[src/rtl/dmem_access_ctrl.sv]
// Data-memory access sequencer shared by the CPU load/store unit (port c) and a DMA/debug loader (port d).
// Arbitrates, checks legality, drives the byte-enabled memory and formats returned load data.
module dmem_access_ctrl #(
    parameter int ADDR_W       = 17,
    parameter int STARVE_LIMIT = 8
) (
    input  logic              clock,
    input  logic              reset,

    input  logic              c_req,
    input  logic              c_we,
    input  logic [2:0]        c_funct3,
    input  logic [ADDR_W-1:0] c_addr,
    input  logic [31:0]       c_wdata,
    output logic              c_done,
    output logic              c_err,

    input  logic              d_req,
    input  logic              d_we,
    input  logic [2:0]        d_funct3,
    input  logic [ADDR_W-1:0] d_addr,
    input  logic [31:0]       d_wdata,
    output logic              d_done,
    output logic              d_err,

    output logic [31:0]       rdata,

    output logic [ADDR_W-3:0] mem_rdaddr,
    output logic [ADDR_W-3:0] mem_wraddr,
    output logic [3:0]        mem_byteena,
    output logic [31:0]       mem_data,
    output logic              mem_wren,
    input  logic [31:0]       mem_q
);

    localparam int CNT_W = $clog2(STARVE_LIMIT + 1);

    typedef enum logic [2:0] {
        S_IDLE,
        S_RD_ADDR,
        S_RD_DATA,
        S_WR1,
        S_WR2,
        S_ERR
    } state_t;

    // Sizes and extension follow RISC-V funct3; stores have no unsigned forms.
    function automatic logic access_legal(input logic we, input logic [2:0] f3,
                                          input logic [1:0] off);
        case (f3)
            3'b000:  access_legal = 1'b1;
            3'b001:  access_legal = ~off[0];
            3'b010:  access_legal = (off == 2'b00);
            3'b100:  access_legal = ~we;
            3'b101:  access_legal = ~we & ~off[0];
            default: access_legal = 1'b0;
        endcase
    endfunction

    function automatic logic [3:0] store_byteena(input logic [2:0] f3, input logic [1:0] off);
        case (f3[1:0])
            2'b00:   store_byteena = 4'b0001 << off;
            2'b01:   store_byteena = 4'b0011 << off;
            default: store_byteena = 4'b1111;
        endcase
    endfunction

    // Replicating the datum into every lane lets the byte enables alone pick the target.
    function automatic logic [31:0] store_align(input logic [2:0] f3, input logic [31:0] wd);
        case (f3[1:0])
            2'b00:   store_align = {4{wd[7:0]}};
            2'b01:   store_align = {2{wd[15:0]}};
            default: store_align = wd;
        endcase
    endfunction

    function automatic logic [31:0] load_format(input logic [31:0] q, input logic [2:0] f3,
                                                input logic [1:0] off);
        logic [31:0] sh;
        sh = q >> {off, 3'b000};
        case (f3)
            3'b000:  load_format = {{24{sh[7]}}, sh[7:0]};
            3'b001:  load_format = {{16{sh[15]}}, sh[15:0]};
            3'b100:  load_format = {24'd0, sh[7:0]};
            3'b101:  load_format = {16'd0, sh[15:0]};
            default: load_format = q;
        endcase
    endfunction

    state_t             state_q, state_d;
    logic [CNT_W-1:0]   starve_q, starve_d;
    logic               port_q, port_d;

    logic [2:0]         f3_q;
    logic [1:0]         off_q;
    logic [ADDR_W-3:0]  waddr_q;
    logic [3:0]         be_q;
    logic [31:0]        sdata_q;

    logic               grant_d;
    logic               any_req;
    logic               accept;
    logic               sel_we;
    logic [2:0]         sel_f3;
    logic [ADDR_W-1:0]  sel_addr;
    logic [31:0]        sel_wdata;
    logic               sel_legal;

    // Port d is forced through once it has lost STARVE_LIMIT arbitrations in a row.
    always_comb begin
        any_req   = c_req | d_req;
        grant_d   = d_req & ((starve_q == CNT_W'(STARVE_LIMIT)) | ~c_req);
        accept    = (state_q == S_IDLE) & any_req;
        sel_we    = grant_d ? d_we     : c_we;
        sel_f3    = grant_d ? d_funct3 : c_funct3;
        sel_addr  = grant_d ? d_addr   : c_addr;
        sel_wdata = grant_d ? d_wdata  : c_wdata;
        sel_legal = access_legal(sel_we, sel_f3, sel_addr[1:0]);
    end

    always_comb begin
        state_d  = state_q;
        starve_d = starve_q;
        port_d   = port_q;
        case (state_q)
            S_IDLE: begin
                if (accept) begin
                    port_d = grant_d;
                    if (grant_d) begin
                        starve_d = '0;
                    end else if (d_req) begin
                        starve_d = starve_q + 1'b1;
                    end
                    if (!sel_legal) begin
                        state_d = S_ERR;
                    end else if (sel_we) begin
                        state_d = S_WR1;
                    end else begin
                        state_d = S_RD_ADDR;
                    end
                end
            end
            S_RD_ADDR: state_d = S_RD_DATA;
            S_RD_DATA: state_d = S_IDLE;
            S_WR1:     state_d = S_WR2;
            S_WR2:     state_d = S_IDLE;
            S_ERR:     state_d = S_IDLE;
            default:   state_d = S_IDLE;
        endcase
    end

    always_ff @(posedge clock or posedge reset) begin
        if (reset) begin
            state_q  <= S_IDLE;
            starve_q <= '0;
            port_q   <= 1'b0;
        end else begin
            state_q  <= state_d;
            starve_q <= starve_d;
            port_q   <= port_d;
        end
    end

    // Request payload is captured only at accept; every output is gated by state, so no reset is needed.
    always_ff @(posedge clock) begin
        if (accept) begin
            f3_q    <= sel_f3;
            off_q   <= sel_addr[1:0];
            waddr_q <= sel_addr[ADDR_W-1:2];
            be_q    <= store_byteena(sel_f3, sel_addr[1:0]);
            sdata_q <= store_align(sel_f3, sel_wdata);
        end
    end

    logic done;
    logic wr_phase;
    logic addr_phase;

    // Write enable spans WR1 and WR2 so the memory's read-merge-write sees a stable request twice.
    always_comb begin
        done        = (state_q == S_RD_DATA) | (state_q == S_WR2) | (state_q == S_ERR);
        wr_phase    = (state_q == S_WR1) | (state_q == S_WR2);
        addr_phase  = wr_phase | (state_q == S_RD_ADDR) | (state_q == S_RD_DATA);

        c_done      = done & ~port_q;
        d_done      = done & port_q;
        c_err       = (state_q == S_ERR) & ~port_q;
        d_err       = (state_q == S_ERR) & port_q;

        mem_wren    = wr_phase;
        mem_byteena = wr_phase ? be_q : 4'b0000;
        mem_data    = wr_phase ? sdata_q : 32'd0;
        mem_rdaddr  = addr_phase ? waddr_q : '0;
        mem_wraddr  = addr_phase ? waddr_q : '0;

        rdata       = (state_q == S_RD_DATA) ? load_format(mem_q, f3_q, off_q) : 32'd0;
    end

endmodule

[config.mk]
export PLATFORM = ihp-sg13g2
export DESIGN_NAME = dmem_access_ctrl
export DESIGN_NICKNAME = d
export VERILOG_FILES = /design/src/rtl/dmem_access_ctrl.sv
export SDC_FILE = /design/constraint.sdc
export NUM_CORES = 1
export LEC_CHECK = 0
export ABC_AREA = 1
export BUFFER_PORTS_ARGS = -buffer_cell sg13g2_buf_2
export CAP_MARGIN = 20
export CELL_PAD_IN_SITES_DETAIL_PLACEMENT = 0
export CELL_PAD_IN_SITES_GLOBAL_PLACEMENT = 1
export CORE_MARGIN = 20
export CORE_UTILIZATION = 38
export CTS_CLUSTER_DIAMETER = 40
export DETAILED_ROUTE_END_ITERATION = 7
export PLACE_DENSITY = 0.92
export SETUP_SLACK_MARGIN = 0.15
export SLEW_MARGIN = 10
export SYNTH_ARGS = -nofsm -noshare
export SYNTH_HDL_FRONTEND = slang
export SYNTH_SLANG_ARGS = --single-unit
[constraint.sdc]
create_clock -name clock -period 3.14 [get_ports clock]
set_clock_uncertainty 0.05 [all_clocks]
set_input_delay 0.314 -clock clock [delete_from_list [all_inputs] [get_ports clock]]
set_output_delay 0.314 -clock clock [all_outputs]
set_load 0.05 [all_outputs]
[ihp-sg13g2_excerpts/config.mk]
# Excerpt of ihp-sg13g2/config.mk
# A value set with ?= is a default, which the design's own settings replace.
export DONT_USE_CELLS += \
sg13g2_lgcp_1 \
sg13g2_sighold \
sg13g2_slgcp_1 \
sg13g2_dfrbp_2
export MIN_ROUTING_LAYER    ?= Metal2
export MAX_ROUTING_LAYER    ?= Metal5
[ihp-sg13g2_excerpts/tech.lef]
# Excerpt of ihp-sg13g2/lef/sg13g2_tech.lef
LAYER Metal1
  TYPE ROUTING ;
  DIRECTION HORIZONTAL ;
  PITCH 0.42 ;
  WIDTH 0.16 ;
END Metal1
LAYER Metal2
  TYPE ROUTING ;
  DIRECTION VERTICAL ;
  PITCH 0.48 ;
  WIDTH 0.20 ;
END Metal2
LAYER Metal3
  TYPE ROUTING ;
  DIRECTION HORIZONTAL ;
  PITCH 0.42 ;
  WIDTH 0.20 ;
END Metal3
LAYER Metal4
  TYPE ROUTING ;
  DIRECTION VERTICAL ;
  PITCH 0.48 ;
  WIDTH 0.20 ;
END Metal4
LAYER Metal5
  TYPE ROUTING ;
  DIRECTION HORIZONTAL ;
  PITCH 0.42 ;
  WIDTH 0.20 ;
END Metal5
# Excerpt of ihp-sg13g2/lef/sg13g2_stdcell.lef
SITE CoreSite
  CLASS CORE ;
  SIZE 0.48 BY 3.78 ;
END CoreSite
[ihp-sg13g2_excerpts/setRC.tcl]
# Excerpt of ihp-sg13g2/setRC.tcl
# kohm/um and pF/um, for estimates until the routed wires are extracted.
set_layer_rc -layer Metal2 -resistance 2.53519E-03 -capacitance 1.69121E-04
set_layer_rc -layer Metal3 -resistance 1.54329E-03 -capacitance 1.82832E-04
set_layer_rc -layer Metal4 -resistance 6.31424E-04 -capacitance 1.66454E-04
set_layer_rc -layer Metal5 -resistance 6.84051E-04 -capacitance 8.57431E-05
set_wire_rc -signal -resistance 2.07259E-03 -capacitance 1.73072E-04
set_wire_rc -clock -resistance 2.48603E-03 -capacitance 1.44812E-04
[ihp-sg13g2_excerpts/cells.lib]
/* Parts of the Liberty data used for synthesis and timing (excerpt, values as in the source).
   Cells: for some kinds of gate, the type with the most instances after synthesis (run 1). Some
   cells of the worst setup path after layout (run 1) are included. Some of that path's arcs have
   their delay table, in full. Of an arc's conditions, only those that set its delay on the path are
   kept. The other tables are samples, cut to their first index points. Everything else is left out.
   */
/* ihp-sg13g2/lib/sg13g2_stdcell_typ_1p20V_25C.lib */
library (sg13g2_stdcell_typ_1p20V_25C) {
  delay_model : table_lookup;
  capacitive_load_unit (1,pf);
  leakage_power_unit : "1pW";
  time_unit : "1ns";
  voltage_unit : "1V";
  nom_temperature : 25;
  nom_voltage : 1.2;
  operating_conditions (sg13g2_stdcell_typ_1p20V_25C) {
    process : 1;
    temperature : 25;
    voltage : 1.2;
  }
  lu_table_template (TIMING_DELAY_7x7ds1) {
    variable_1 : input_net_transition;
    variable_2 : total_output_net_capacitance;
  }
  power_lut_template (passive_POWER_7x1ds1) {
    variable_1 : input_transition_time;
  }
  cell (sg13g2_a21oi_1) {
    area : 9.072;
    cell_leakage_power : 114.477;
    pin (Y) {
      direction : "output";
      function : "!((A1*A2)+B1)";
    }
    pin (A1) {
      direction : "input";
      capacitance : 0.00301392;
      rise_capacitance : 0.00298592;
      fall_capacitance : 0.00304192;
    }
    pin (A2) {
      direction : "input";
      capacitance : 0.00304949;
      rise_capacitance : 0.00309582;
      fall_capacitance : 0.00300316;
    }
    pin (B1) {
      direction : "input";
      capacitance : 0.00287829;
      rise_capacitance : 0.0029488;
      fall_capacitance : 0.00280779;
    }
  }
  cell (sg13g2_a21oi_2) {
    area : 14.5152;
    pin (Y) {
      direction : "output";
      function : "!((A1*A2)+B1)";
      timing () {
        related_pin : "B1";
        timing_sense : negative_unate;
        timing_type : combinational;
        when : "(A1 * !A2)";
        cell_fall (TIMING_DELAY_7x7ds1) {
          index_1 ("0.0186, 0.0966, 0.174, 0.3294, 0.6408, 1.263, 2.5074");
          index_2 ("0.001, 0.0468, 0.078, 0.1296, 0.216, 0.36, 0.6");
          values ( \
            "0.0200406, 0.0739098, 0.108519, 0.165749, 0.261548, 0.421173, 0.687107", \
            "0.0394624, 0.119988, 0.157618, 0.216028, 0.3119, 0.471491, 0.737727", \
            "0.0497939, 0.154382, 0.198627, 0.262377, 0.360806, 0.520725, 0.786384", \
            "0.0622819, 0.205823, 0.262563, 0.340039, 0.450943, 0.616969, 0.883554", \
            "0.0789811, 0.281389, 0.358929, 0.461097, 0.599113, 0.792207, 1.0768", \
            "0.099006, 0.385669, 0.496649, 0.637281, 0.824483, 1.07112, 1.41148", \
            "0.121856, 0.518817, 0.680443, 0.886036, 1.14591, 1.48727, 1.9311" \
          );
        }
      }
    }
    pin (A1) {
      direction : "input";
      capacitance : 0.00581304;
      rise_capacitance : 0.00575811;
      fall_capacitance : 0.00586796;
    }
    pin (A2) {
      direction : "input";
      capacitance : 0.00608028;
      rise_capacitance : 0.00617136;
      fall_capacitance : 0.0059892;
    }
    pin (B1) {
      direction : "input";
      capacitance : 0.00564011;
      rise_capacitance : 0.00578165;
      fall_capacitance : 0.00549856;
    }
  }
  cell (sg13g2_buf_1) {
    area : 7.2576;
    pin (X) {
      direction : "output";
      function : "A";
      timing () {
        related_pin : "A";
        timing_sense : positive_unate;
        timing_type : combinational;
        cell_rise (TIMING_DELAY_7x7ds1) {
          index_1 ("0.0186, 0.0966, 0.174, 0.3294, 0.6408, 1.263, 2.5074");
          index_2 ("0.001, 0.0234, 0.039, 0.0648, 0.108, 0.18, 0.3");
          values ( \
            "0.0497009, 0.115315, 0.158891, 0.230819, 0.350969, 0.551218, 0.884669", \
            "0.0829743, 0.149228, 0.192875, 0.26469, 0.385024, 0.585176, 0.91895", \
            "0.103788, 0.170779, 0.214343, 0.286279, 0.406452, 0.606907, 0.940268", \
            "0.132908, 0.202704, 0.246186, 0.317797, 0.437829, 0.63809, 0.971759", \
            "0.172056, 0.249008, 0.292117, 0.363637, 0.483223, 0.683356, 1.01661", \
            "0.224761, 0.315172, 0.358203, 0.429152, 0.5489, 0.747993, 1.08054", \
            "0.295565, 0.406667, 0.45348, 0.525325, 0.64542, 0.845755, 1.1786" \
          );
        }
      }
    }
    pin (A) {
      direction : "input";
      capacitance : 0.00226339;
      rise_capacitance : 0.00229273;
      fall_capacitance : 0.00223405;
    }
  }
  cell (sg13g2_dfrbpq_1) {
    area : 48.9888;
    cell_leakage_power : 510.516;
    pin (Q) {
      direction : "output";
      function : "IQ";
    }
    pin (CLK) {
      direction : "input";
      capacitance : 0.00276968;
      rise_capacitance : 0.00296935;
      fall_capacitance : 0.00253673;
      internal_power () {
        rise_power (passive_POWER_7x1ds1) {
          index_1 ("0.0186, 0.0966");
          values ( \
            "0.0110468, 0.0106605" \
          );
        }
      }
    }
    pin (D) {
      direction : "input";
      capacitance : 0.00141962;
      rise_capacitance : 0.00140953;
      fall_capacitance : 0.00142972;
    }
    pin (RESET_B) {
      direction : "input";
      capacitance : 0.00508666;
      rise_capacitance : 0.00509659;
      fall_capacitance : 0.00507838;
    }
    ff (IQ,IQN) {
      clear : "RESET_B'";
      clocked_on : "CLK";
      next_state : "D";
    }
  }
  cell (sg13g2_inv_1) {
    area : 5.4432;
    cell_leakage_power : 63.0032;
    pin (Y) {
      direction : "output";
      function : "!(A)";
    }
    pin (A) {
      direction : "input";
      capacitance : 0.00286745;
      rise_capacitance : 0.0029192;
      fall_capacitance : 0.00281571;
    }
  }
  cell (sg13g2_nand2_1) {
    area : 7.2576;
    cell_leakage_power : 81.2456;
    pin (Y) {
      direction : "output";
      function : "!(A*B)";
    }
    pin (A) {
      direction : "input";
      capacitance : 0.00288593;
      rise_capacitance : 0.00292764;
      fall_capacitance : 0.00284422;
    }
    pin (B) {
      direction : "input";
      capacitance : 0.00297812;
      rise_capacitance : 0.00309603;
      fall_capacitance : 0.0028602;
    }
  }
  cell (sg13g2_nor2_1) {
    area : 7.2576;
    cell_leakage_power : 82.9235;
    pin (Y) {
      direction : "output";
      function : "!(A+B)";
    }
    pin (A) {
      direction : "input";
      capacitance : 0.00304068;
      rise_capacitance : 0.00301218;
      fall_capacitance : 0.00306918;
    }
    pin (B) {
      direction : "input";
      capacitance : 0.00291906;
      rise_capacitance : 0.00299277;
      fall_capacitance : 0.00284534;
    }
  }
  cell (sg13g2_o21ai_1) {
    area : 9.072;
    pin (Y) {
      direction : "output";
      function : "!((A1+A2)*B1)";
      timing () {
        related_pin : "A1";
        timing_sense : negative_unate;
        timing_type : combinational;
        cell_fall (TIMING_DELAY_7x7ds1) {
          index_1 ("0.0186, 0.0966, 0.174, 0.3294, 0.6408, 1.263, 2.5074");
          index_2 ("0.001, 0.0234, 0.039, 0.0648, 0.108, 0.18, 0.3");
          values ( \
            "0.0463427, 0.141384, 0.206096, 0.312835, 0.491527, 0.788969, 1.28459", \
            "0.0732122, 0.176555, 0.241735, 0.348663, 0.527427, 0.824863, 1.32033", \
            "0.089886, 0.206298, 0.274053, 0.382101, 0.560917, 0.858647, 1.35448", \
            "0.11147, 0.254549, 0.329951, 0.444608, 0.626838, 0.925009, 1.42063", \
            "0.137592, 0.328458, 0.419869, 0.550991, 0.749079, 1.05726, 1.55546", \
            "0.166737, 0.433131, 0.552685, 0.716619, 0.949946, 1.29328, 1.81636", \
            "0.199399, 0.565233, 0.732938, 0.954609, 1.25187, 1.66783, 2.264" \
          );
        }
      }
    }
    pin (A1) {
      direction : "input";
      capacitance : 0.00337155;
      rise_capacitance : 0.00346418;
      fall_capacitance : 0.00327892;
    }
    pin (A2) {
      direction : "input";
      capacitance : 0.0033406;
      rise_capacitance : 0.00352754;
      fall_capacitance : 0.00315366;
    }
    pin (B1) {
      direction : "input";
      capacitance : 0.00320963;
      rise_capacitance : 0.00329962;
      fall_capacitance : 0.00311964;
    }
  }
}
[Word-level counts from Yosys, hierarchy flattened]
Index checks and enable logic that the tools add are counted.
Storage, ports and cells
  flip-flop bits (word level): 64
  input port bits: 142
  output and inout port bits: 103
  logic and storage cells: 71
Cells by class
  $add $sub $neg: 1
  equality and inequality tests: 15
  shift operators: 3
  mux-type cells: 18
  bitwise gates (word level): 18
  reductions and logical operators: 8
Operator list (count)
  one-hot mux 32 bit (4 select lines): 1
  two-way mux 32 bit: 3
  one-hot mux 32 bit (2 select lines): 1
  >> shifter 32 x 5 -> 16 bit: 1
  equality test 3 bit (second input constant): 6
  two-way mux 17 bit: 1
  two-way mux 15 bit: 1
  two-way mux 4 bit: 3
  equality test 3 x 1 -> 1 bit (second input constant): 3
  equality test 3 x 2 -> 1 bit (second input constant): 3
  logical NOT 3 bit: 3
  two-way mux 3 bit: 3
  one-hot mux 3 bit (3 select lines): 1
  one-hot mux 4 bit (2 select lines): 1
  AND 1 bit: 7
  bitwise OR 1 bit: 7
  one-hot mux 1 bit (5 select lines): 1
  adder 4 x 1 -> 4 bit (second input constant): 1
  equality test 4 bit (second input constant): 1
  logical NOT 2 bit: 2
  inverter 1 bit: 4
  left shift 1 x 2 -> 4 bit (first input constant): 1
  left shift 2 x 2 -> 4 bit (first input constant): 1
  AND reduction 3 bit: 1
  6 further kinds: 6

[Longest topological paths before layout]
Gate-level depths: netlist (run 1).
  depth after elaboration: 10
  depth in mapped cells: 13
  mapped depth without buffers: 12

[Least setup slack after synthesis (run 1)]
No wires, ideal clock.
  kind: reg2out
  from: register state_q[2]
  to: output mem_wraddr[10]
  data arrival time: 1368 ps
  data required time: 2776 ps
  setup slack: 1408 ps
  cell stages (with the launch flop): 9
  buffers on the path: 3
  path through: dfrbpq_1 > inv_1 > nand3_1 > buf_1 > nand2_1 > a21oi_1 > buf_1 > nor2_1 > buf_1
On the way
  cells in the longest elaborated chain, start to end: 5
  elaborated cells between the ends (all ways): 8
  classes of those cells: 4 x eq/ne; 1 x mux; 3 x bitwise
Ends and longest elaborated chain
  start: declaration: RTL line 90  | state_t state_q, state_d;
  start signal: assignment: RTL line 158  | state_q <= state_d;
  equality test 3 x 2 -> 1 bit or equality test 3 bit (tied branches): RTL line 182  | wr_phase = (state_q == S_WR1) | (state_q == S_WR2);
  bitwise OR 1 bit: RTL line 182
  bitwise OR 1 bit: RTL line 183  | addr_phase = wr_phase | (state_q == S_RD_ADDR) | (state_q == S_RD_DATA);
  bitwise OR 1 bit *: RTL line 183
  two-way mux 15 bit *
  end: declaration: RTL line 29  | output logic [ADDR_W-3:0] mem_wraddr,
Every way passes the cells marked *; elsewhere a longest branch is shown, timed or not.

[Worst setup path after layout (run 1)]
  from: register off_q[0]
  to: output rdata[31]
On the way
  cells in the longest elaborated chain, start to end: 3
Ends and longest elaborated chain
  start: declaration: RTL line 95  | logic [1:0] off_q;
  start signal: assignment: RTL line 168  | off_q <= sel_addr[1:0];
  >> shifter 32 x 5 -> 16 bit: RTL line 80  | sh = q >> {off, 3'b000};
  one-hot mux 32 bit (4 select lines): RTL line 81  | case (f3)
  two-way mux 32 bit: RTL line 196  | rdata = (state_q == S_RD_DATA) ? load_format(mem_q, f3_q, off_q) : 32'd0;
  end: declaration: RTL line 26  | output logic [31:0] rdata,
No other way between the ends.

[Use of the excerpt's cells after synthesis (run 1)]
Cells by type
  nand2_1: count 114, total area 827.4 um^2
  inv_1: count 85, total area 462.7 um^2
  a21oi_1: count 77, total area 698.5 um^2
  nor2_1: count 73, total area 529.8 um^2
  dfrbpq_1: count 64, total area 3135.3 um^2
  o21ai_1: count 55, total area 499.0 um^2
  buf_1: count 35, total area 254.0 um^2
  a21oi_2: count 2, total area 29.0 um^2
  other types (18): count 172, total area 1888.9 um^2
  total: count 677, total area 8324.6 um^2

[Slew, load and delay along the final worst setup path (run 1)]
Extracted parasitics: loads include the wires, and delays are computed at the effective capacitance, not at the whole load.
Start of the path
  kind: reg2out
  clock arrival at the launching flip-flop: 0.2898 ns
Arc by arc
  dfrbpq_1: pins CLK -> Q, transitions rise -> rise, input wire delay 0.0000 ns, slew at the input 0.0262 ns, load 0.0280 pF, arc delay 0.2380 ns
  buf_1: pins A -> X, transitions rise -> rise, input wire delay 0.0002 ns, slew at the input 0.1194 ns, load 0.0320 pF, arc delay 0.1795 ns
  o21ai_1: pins A1 -> Y, transitions rise -> fall, input wire delay 0.0001 ns, slew at the input 0.1364 ns, load 0.0036 pF, arc delay 0.0947 ns
  a21o_1: pins B1 -> X, transitions fall -> fall, input wire delay 0.0000 ns, slew at the input 0.0532 ns, load 0.0046 pF, arc delay 0.1150 ns
  o21ai_1: pins B1 -> Y, transitions fall -> rise, input wire delay 0.0000 ns, slew at the input 0.0319 ns, load 0.0037 pF, arc delay 0.0401 ns
  nand2_1: pins A -> Y, transitions rise -> fall, input wire delay 0.0000 ns, slew at the input 0.0767 ns, load 0.0075 pF, arc delay 0.0782 ns
  nor3_1: pins C -> Y, transitions fall -> rise, input wire delay 0.0000 ns, slew at the input 0.0614 ns, load 0.0100 pF, arc delay 0.1502 ns
  a21oi_2: pins B1 -> Y, transitions rise -> fall, input wire delay 0.0000 ns, slew at the input 0.1658 ns, load 0.0198 pF, arc delay 0.0903 ns
  buf_1: pins A -> X, transitions fall -> fall, input wire delay 0.0003 ns, slew at the input 0.0912 ns, load 0.0317 pF, arc delay 0.1581 ns
  a21oi_1: pins A1 -> Y, transitions fall -> rise, input wire delay 0.0003 ns, slew at the input 0.1040 ns, load 0.0058 pF, arc delay 0.1039 ns
  buf_2: pins A -> X, transitions rise -> rise, input wire delay 0.0001 ns, slew at the input 0.1191 ns, load 0.0540 pF, arc delay 0.1818 ns
At the end point
  data arrival time: 1.7216 ns
  data required time: 2.7760 ns
  setup slack: 1.0544 ns

==> metrics.md, run 1 <==
| Metric | Value |
|---|---|
| Layout cell share with drive strength beyond 1 | 0.281 |
| Commonest non-fill, non-tap cell in the layout | buf_2 |
| Leakage | 665 nW |
| H-tree depth | 4 |
| Min-Delay Endpoint | waddr_q[7] |
| Unrepaired setup endpoints after global routing | no |
| Die width | 188 µm |
| Maximum VDD drop | 18.8 mV |
| Clk buf depth | 2 |
| Post-synth design cell area | 8330 µm² |
| Crit share post-route | 0.664 |
| CTS clk-pin slew, worst paths | 0.03 ns |
| Inserted Clock Buffers | 17 |
| Max-cap viol count | 0 |
| Routed len/inst | 25.1 µm |
| Layout net count | 1138 |
| Setup Buffers After CTS | 0 |
| Cells after Synth | 677 |
| DR vias | 5217 |
| Drt pass-1 iters | 4 |
| Port-buffer cells | 244 |
| Yosys warning count | 1 |
| Status | finished, violations left |
| Root buffer cell | buf_8 |
| CP Capture Type | output port |
| Initial DRC count | 244 |
| R2R setup slack | 1.33 ns |
| Tmin final | 2.09 ns |
| DP HPWL | 21.3 mm |
| Critical R2R Capture | sdata_q[25] |
| Cell taking the most area after synthesis | dfrbpq_1 |
| CTS Sinks | 64 |
| Worst reg-to-reg path cell count | 11 |
| Crit start category | flop |
| Critical Path RT | 2.78 ns |
| Max-fanout violation count | 1 |
| Pwr dens | 472 nW/µm² |
| Max-slew violation count | 0 |
| First-pass GRT wire length | 37.4 mm |
| Hold Startpoint | d_addr[9] |
| Final TNS setup | 0 ns |
| Final setup violation count | 0 |
| CP max FO | 7 |
| Worst Hold Class | input port to flop |
| P_int | 3.19 mW |
| Resized Gates After CTS | 0 |
| Core outline area | 21200 µm² |
| GRT Overall Usage | 0.0941 |
| Slew @ Worst Pin | 0.364 ns |
| Die height | 188 µm |
| Final Hold Viols | 0 |
| Mapped Avg Cell Area | 12.3 µm² |
| Final core occ | 0.548 |
| Yosys reg bits | 64 |
| Pin count of the biggest net entering global routing | 17 |
| Crit path kind | flop to output port |
| Fmax | 479 MHz |
| CTS tree | done |
| Main synth FF type | dfrbpq_1 |
| Num ports | 245 |
| Taps Inserted | 0 |
| Antenna fix cells | 0 |
| Seq pwr share | 0.322 |
| GP Congestion | 0.633 |
| # DRC | 0 |
| RR Startpoint | starve_q[0] |
| Hold Path Stages | 3 |
| Area contributors post-synth | dfrbpq_1 (38%), nand2_1 (9.9%), a21oi_1 (8.4%) |
| Clock network fraction of total power | 0.191 |
| Initial Util | 0.392 |
| Failing checks | fanout limit |
| Post-route ant nets | 0 |
| Initial antenna violation count | 0 |
| Switching Fraction | 0.418 |
| Vias in the first global route | 5429 |
| Netlist cell types | 26 |
| Sw Pwr | 2.29 mW |
| Die area | 35400 µm² |
| Clock latency on the worst-skew pair | 0.29 ns |
| Register area share after synthesis | 0.377 |
| Row count | 38 |
| WP data arrival | 1.72 ns |
| Synth-to-layout area growth | 39.7% |
| Max-slew headroom | 0.855 |
| DRT Wirelength | 25.0 mm |
| Logic pwr share | 0.487 |
| Commonest non-fill, non-tap cells in the layout | buf_2 (244), nand2_1 (114), inv_1 (85), a21oi_1 (77), nor2_1 (73) |
| Hold Buf Count CTS | 0 |
| GR Overflow Total | 0 |
| Vias per inst | 5.25 |
| Synth top area share | 0.377 |
==> critical path, stage by stage, from the launching register on <==
cell      delay, ns
dfrbpq_1       0.24
buf_1          0.18
o21ai_1        0.09
a21o_1         0.12
o21ai_1        0.04
nand2_1        0.08
nor3_1         0.15
a21oi_2        0.09
buf_1          0.16
a21oi_1        0.10
buf_2          0.18
==> flip-flops by register name, indices dropped and copies added, names as in the netlist <==
name	flops
port_q	1
starve_q	4
be_q	4
off_q	2
f3_q	3
waddr_q	15
sdata_q	32
state_q	3
==> cells in the mapped netlist (2+ instances only) <==
library cell  count
a21oi_2           2
o21ai_1          55
nor2_1           73
a21o_1            2
inv_1            85
buf_1            35
inv_4             2
a22oi_1          44
a21oi_1          77
nor2b_1          19
inv_2             2
nor3_1           10
nor2_2            6
buf_2            16
nand3_1          21
nand2_2           5
buf_4             3
mux2_1           20
dfrbpq_1         64
nand2_1         114
nand2b_1         17
==> kinds of logic (layout without fill, tap and decap cells) <==
family | count (synthesis) | count (layout) | share of synthesized area
other cells | 1 | 56 | 0.000872
flops | 64 | 64 | 0.377
simple gates | 268 | 268 | 0.255
compound gates | 180 | 180 | 0.208
buf+inv | 144 | 406 | 0.116
mux | 20 | 20 | 0.0436
==> layout make-up <==
class | instances | area, µm²
multi-input cells | 468 | 4220
inverters | 89 | 499
repair buffers | 300 | 2620
flip-flops and latches | 64 | 3140
fillers | 1282 | 9610
tie cells | 56 | 406
clock buffers | 17 | 749
==> worst max path at each step <==
stage               start        endpoint  cells past startpoint
3_3_place_gp        c_req     sdata_q[25]                     10
4_1_cts        state_q[2]  mem_wraddr[13]                      7
2_1_floorplan  state_q[2]  mem_wraddr[10]                      8
5_1_grt        state_q[2]  mem_wraddr[13]                      7
3_5_place_dp        c_req     sdata_q[25]                     10
6_report         off_q[0]       rdata[31]                     10
==> routing by layer <==
metal	up-vias	wire, µm	part of all wire	track usage
Metal5	-	0	0	0
Metal4	0	362	0.015	0
Metal3	63	11600	0.46	0.154
Metal2	2335	13000	0.52	0.230
Metal1	2819	-	-	-
==> metrics by stage <==
| step | hold WS (ns) | cell area, µm² | power [mW] | std cells | setup WS [ns] |
|---|---|---|---|---|---|
| CTS | 0.134 | 11600 | 5.52 | 994 | 1.03 |
| detailed placement | 0.243 | 10900 | 4.46 | 977 | 1.25 |
| floorplan | 0.228 | 8730 | 3.70 | 732 | 1.41 |
| global route | 0.123 | 11600 | 5.80 | 994 | 0.891 |
| finish | 0.143 | 11600 | 5.49 | 994 | 1.05 |
| global placement | 0.238 | 10900 | 4.43 | 977 | 1.26 |
==> power by group through the flow <==
stage                     registers (mW)  clock network [mW]  logic, mW
after floorplan                     1.74                   0       1.97
after global placement              1.76                   0       2.67
after detailed placement            1.78                   0       2.68
after CTS                           1.77                1.06       2.69
after global routing                1.79                1.10       2.91
final                               1.77                1.05       2.67
No activity file was read; power rests on OpenSTA's default activity.
==> run 2: changes to the inputs <==
CORE_UTILIZATION = 35   (was 38)
PLACE_DENSITY = 0.86   (was 0.92)
clock period = 2.1 ns   (was 3.14 ns; I/O delays follow)
==> metrics.md, run 2 (synthesis results as in run 1) <==
| Metric | Value |
|---|---|
| Status | finished, violations left |
| Failing checks | fanout limit |
| Top reg by flops | sdata_q |
| Flip-flop count of the largest register after layout | 32 |
| Clock latency on the worst-skew pair | 0.29 ns |
| Leakage | 781 nW |
| CTS tree | done |
| Hold Startpoint | d_addr[10] |
| Max-slew violation count | 0 |
| Crit path kind | flop to output port |
| Row count | 40 |
| Routed len/inst | 25.3 µm |
| Taps Inserted | 0 |
| Die area | 37700 µm² |
| Fmax | 546 MHz |
| Crit start category | flop |
| Slowest CP cell | dfrbpq_1 |
| Slowest stage delay, CP | 0.19 ns |
| Final core occ | 0.510 |
| Final TNS setup | 0 ns |
| Worst path bufs/invs | 4 |
| DP HPWL | 21.4 mm |
| Root buffer cell | buf_8 |
| Worst hold slack | 0.0397 ns |
| Cell-by-cell listing of the critical path | buf_4 -> o21ai_1 -> a21o_1 -> o21ai_1 -> nand2_1 -> nor3_2 -> a21oi_2 -> buf_2 -> buf_2 -> a21oi_1 -> buf_4 |
| DRT Wirelength | 25.4 mm |
| Critical R2R Capture | sdata_q[27] |
| Hold Buf Count CTS | 0 |
| Die width | 194 µm |
| Min-Delay Endpoint | waddr_q[8] |
| Crit share post-route | 0.871 |
| First-pass GRT wire length | 36.7 mm |
| Post-route ant nets | 0 |
| DR vias | 5288 |
| CTS clk-pin slew, worst paths | 0.03 ns |
| Maximum VDD drop | 13.2 mV |
| Vias in the first global route | 5362 |
| Pin count of the biggest net entering global routing | 17 |
| Final setup violation count | 0 |
| Commonest non-fill, non-tap cell in the layout | buf_2 |
| Gr busiest metal | Metal2 |
| Pwr dens | 700 nW/µm² |
| Vias per inst | 5.27 |
| GRT Overall Usage | 0.0882 |
| Slew @ Worst Pin | 0.300 ns |
| Core outline area | 23300 µm² |
| Final Hold Viols | 0 |
| # DRC | 0 |
| Max-cap viol count | 0 |
| WP data arrival | 1.57 ns |
| Num ports | 245 |
| Worst reg-to-reg path cell count | 10 |
| RR Startpoint | state_q[0] |
| Tmin final | 1.83 ns |
| Commonest non-fill, non-tap cells in the layout | buf_2 (244), nand2_1 (114), inv_1 (85), nor2_1 (73), a21oi_1 (71) |
| Max-fanout violation count | 1 |
| CP Capture Type | output port |
| Unrepaired setup endpoints after global routing | yes |
| Grt Metal3 use | 0.152 |
| Inserted Clock Buffers | 17 |
| Layout net count | 1147 |
| Worst Hold Class | input port to flop |
| Antenna fix cells | 0 |
| Die height | 194 µm |
| Drt pass-1 iters | 4 |
| Max-slew headroom | 0.880 |
| Initial Util | 0.357 |
| Port-buffer cells | 244 |
| Initial DRC count | 259 |
| Synth-to-layout area growth | 42.7% |
| Top delay family on crit path | buffers and inverters |
| CTS Sinks | 64 |
| GR Layer Usage Metal2 | 0.207 |
| Clk buf depth | 2 |
| Initial antenna violation count | 0 |
| Hold Path Stages | 3 |
| H-tree depth | 4 |
| Critical Path RT | 1.84 ns |
| GR Overflow Total | 0 |
| Top Registers | sdata_q x32, waddr_q x15 |
| R2R setup slack | 0.47 ns |
| GP Congestion | 0.610 |
| GR Util Metal4 | 0 |
| Layout cell share with drive strength beyond 1 | 0.297 |
| CP max FO | 8 |
-- run 2: cell types whose count changed in the layout (fill, tap and decap cells not counted), sizes merged --
cell  delta
buf      +9
-- run 2: metal layers --
layer / wire [µm] / vias up / share of wire
Metal1: - / 2844 / -
Metal2: 12800 / 2351 / 0.50
Metal3: 12200 / 89 / 0.48
Metal4: 395 / 4 / 0.016
Metal5: 8 / - / 0.00031
-- run 2: cell type report --
cell class                 count  area (µm²)
fill                        1428       11400
inverter                      89         499
clock buffer                  17         749
tie                           56         406
sequential                    64        3140
timing repair buffer         309        2830
multi-input combinational    468        4260
-- run 2: worst max-delay path by stage --
stage                           from              to  slack, ns  cells after the start
after CTS                   off_q[0]       rdata[18]       0.16                     11
after floorplan           state_q[2]  mem_wraddr[10]       0.47                      8
after global routing        off_q[1]       rdata[26]       0.09                     11
final                       off_q[1]       rdata[26]       0.27                     11
after global placement      off_q[0]       rdata[18]       0.46                     11
after detailed placement    off_q[1]       rdata[18]       0.39                     11
-- run 2: what timing repair did --
item / 4_1_cts / 5_1_grt
setup buffers: 0 / 6
endpoints found under the setup margin: 5 / 45
resized for setup: 5 / 27
pin swaps: 0 / 1
-- run 2: through the flow --
step	worst slack [ns]	total power, mW	std cells	instance area (µm²)
3_3_place_gp	0.458	6.64	980	10900
2_1_floorplan	0.472	5.54	732	8730
4_1_cts	0.163	8.27	997	11700
6_report	0.270	8.32	1003	11900
3_5_place_dp	0.394	6.67	980	10900
5_1_grt	0.0914	8.78	1003	11900
-- run 2: worst reg2reg max path, stage by stage, from the launching register on --
cell	delay [ns]
dfrbpq_1	0.21
nor3_2	0.14
inv_1	0.09
nor3_1	0.18
nor2_1	0.12
buf_1	0.10
buf_1	0.15
buf_1	0.15
buf_1	0.16
nor2_1	0.11
a21oi_1	0.05
-- run 2: where the power goes --
| part | internal (mW) | total, mW | switching (mW) |
|---|---|---|---|
| Clock | 1.14 | 1.56 | 0.425 |
| Sequential | 2.48 | 2.65 | 0.166 |
| Combinational | 1.24 | 4.11 | 2.87 |
==> run 3: changes to the inputs <==
CORE_MARGIN = not set   (was 20)
RECOVER_POWER = 100   (was not set)
==> metrics.md, run 3 (synthesis results as in run 1) <==
| Metric | Value |
|---|---|
| Status | finished, violations left |
| Failing checks | fanout limit |
| Worst reg-to-reg path cell count | 12 |
| Commonest non-fill, non-tap cells in the layout | buf_1 (158), buf_2 (145), nand2_1 (116), inv_1 (86), a21oi_1 (78) |
| Top Registers | sdata_q x32, waddr_q x15 |
| GR Overflow Total | 0 |
| Slew @ Worst Pin | 0.393 ns |
| Antenna fix cells | 0 |
| Drt pass-1 iters | 4 |
| WP data arrival | 1.62 ns |
| Port-buffer cells | 244 |
| CP max FO | 8 |
| Num ports | 245 |
| Vias per inst | 5.24 |
| GP Congestion | 0.598 |
| Crit start category | flop |
| Leakage | 780 nW |
| Pwr dens | 702 nW/µm² |
| Commonest non-fill, non-tap cell in the layout | buf_1 |
| Initial Util | 0.359 |
| Slowest stage delay, CP | 0.26 ns |
| Root buffer cell | buf_8 |
| Max-fanout violation count | 1 |
| Initial DRC count | 207 |
| Cell-by-cell listing of the critical path | buf_2 -> inv_1 -> a21oi_1 -> buf_1 -> o21ai_1 -> o21ai_1 -> a21oi_1 -> buf_1 |
| Flip-flop count of the largest register after layout | 32 |
| Crit path kind | flop to output port |
| Critical R2R Capture | sdata_q[18] |
| Initial antenna violation count | 0 |
| Max-slew headroom | 0.843 |
| DP HPWL | 20.9 mm |
| Final TNS setup | 0 ns |
| DR vias | 5239 |
| Maximum VDD drop | 15.2 mV |
| Core outline area | 23200 µm² |
| Clk buf depth | 2 |
| Inserted Clock Buffers | 17 |
| Min-Delay Endpoint | waddr_q[9] |
| Setup WS pre-CTS | 0.389 ns |
| Setup ws final | 0.221 ns |
| Layout net count | 1143 |
| Pin count of the biggest net entering global routing | 17 |
| CP Capture Type | output port |
| Die height | 189 µm |
| R2R setup slack | 0.35 ns |
| Layout cell share with drive strength beyond 1 | 0.176 |
| Max-slew violation count | 0 |
| # DRC | 0 |
| Worst Hold Class | input port to flop |
| Die area | 35800 µm² |
| First-pass GRT wire length | 36.8 mm |
| Fmax | 532 MHz |
| Hold Startpoint | d_addr[11] |
| Routed len/inst | 24.7 µm |
| Synth-to-layout area growth | 37.9% |
| Top reg by flops | sdata_q |
| CTS clk-pin slew, worst paths | 0.03 ns |
| Fillers | 1506 |
| Worst hold slack | 0.0391 ns |
| Critical Path RT | 1.84 ns |
| Post-route non-filler standard cell count | 999 |
| Max-cap viol count | 0 |
| GRT Overall Usage | 0.0913 |
| Row count | 40 |
| Tmin final | 1.88 ns |
| Die width | 189 µm |
| Final setup violation count | 0 |
| Placed cell count | 978 |
| DRT Wirelength | 24.7 mm |
| CTS Sinks | 64 |
| Hold Path Stages | 3 |
| RR Startpoint | starve_q[3] |
| H-tree depth | 4 |
| Final Hold Viols | 0 |
| Post-route ant nets | 0 |
| Taps Inserted | 0 |
| CTS tree | done |
| Unrepaired setup endpoints after global routing | no |
| Vias in the first global route | 5526 |
| Crit share post-route | 0.895 |
| Slowest CP cell | a21oi_1 |
| Clock latency on the worst-skew pair | 0.29 ns |
==> run 3: cell count changes in the layout (fill, tap and decap cells not counted), moves of 2 or more <==
cell	change
a21oi_1	+7
a21oi_2	-7
buf_1	+104
buf_2	-99
buf_4	-2
buf_8	-7
nand2_1	+2
nand2_2	-2
nor2_1	+4
nor2_2	-4
==> run 3: worst max-delay path by stage <==
stage / from / endpoint / slack (ns) / cells after the start
finish: off_q[0] / rdata[11] / 0.22 / 8
CTS: off_q[0] / rdata[26] / 0.17 / 10
detailed placement: state_q[1] / sdata_q[1] / 0.39 / 8
floorplan: state_q[2] / mem_wraddr[10] / 0.47 / 8
global route: off_q[0] / rdata[11] / 0.08 / 8
global placement: off_q[0] / rdata[26] / 0.45 / 9
==> run 3: final cells by class <==
class / instances / area [µm²] / area share
repair buffers: 305 / 2490 / 0.217
clock buffers: 17 / 749 / 0.0653
flip-flops and latches: 64 / 3140 / 0.273
multi-input cells: 468 / 4200 / 0.366
tie cells: 56 / 406 / 0.0354
inverters: 89 / 497 / 0.0433
==> run 3: timing repair <==
action,4_1_cts,5_1_grt
pin swaps,1,1
setup buffers,1,3
endpoints found under the setup margin,5,33
gates cloned,0,0
hold buffers,0,0
gates resized for setup,3,5
endpoints found under the hold margin,0,0
==> run 3: stage by stage <==
stage | util | area [µm²] | power (mW)
2_1_floorplan | - | 8730 | 5.54
3_3_place_gp | 0.469 | 10900 | 6.62
3_5_place_dp | 0.469 | 10900 | 6.66
4_1_cts | 0.502 | 11600 | 8.27
5_1_grt | 0.494 | 11500 | 8.51
6_report | 0.494 | 11500 | 8.05
==> run 3: per-layer routing <==
| layer | GRT usage | wire length (µm) | vias to the layer above | part of all wire |
|---|---|---|---|---|
| Metal3 | 0.156 | 11800 | 59 | 0.48 |
| Metal5 | 0 | 0 | - | 0 |
| Metal1 | - | - | 2831 | - |
| Metal4 | 0 | 436 | 0 | 0.018 |
| Metal2 | 0.215 | 12500 | 2349 | 0.51 |
==> run 3: where the power goes <==
part           switching (mW)  internal, mW
Sequential              0.164          2.48
Combinational            2.83          1.02
Clock                   0.430          1.14
==> run 3: worst max-delay path, delay by kind of cell, from the launching register on <==
kind / cells / cell delay (ns)
DFF: 1 / 0.21
buffers and inverters: 4 / 0.63
AOI/OAI and AO/OA: 4 / 0.49
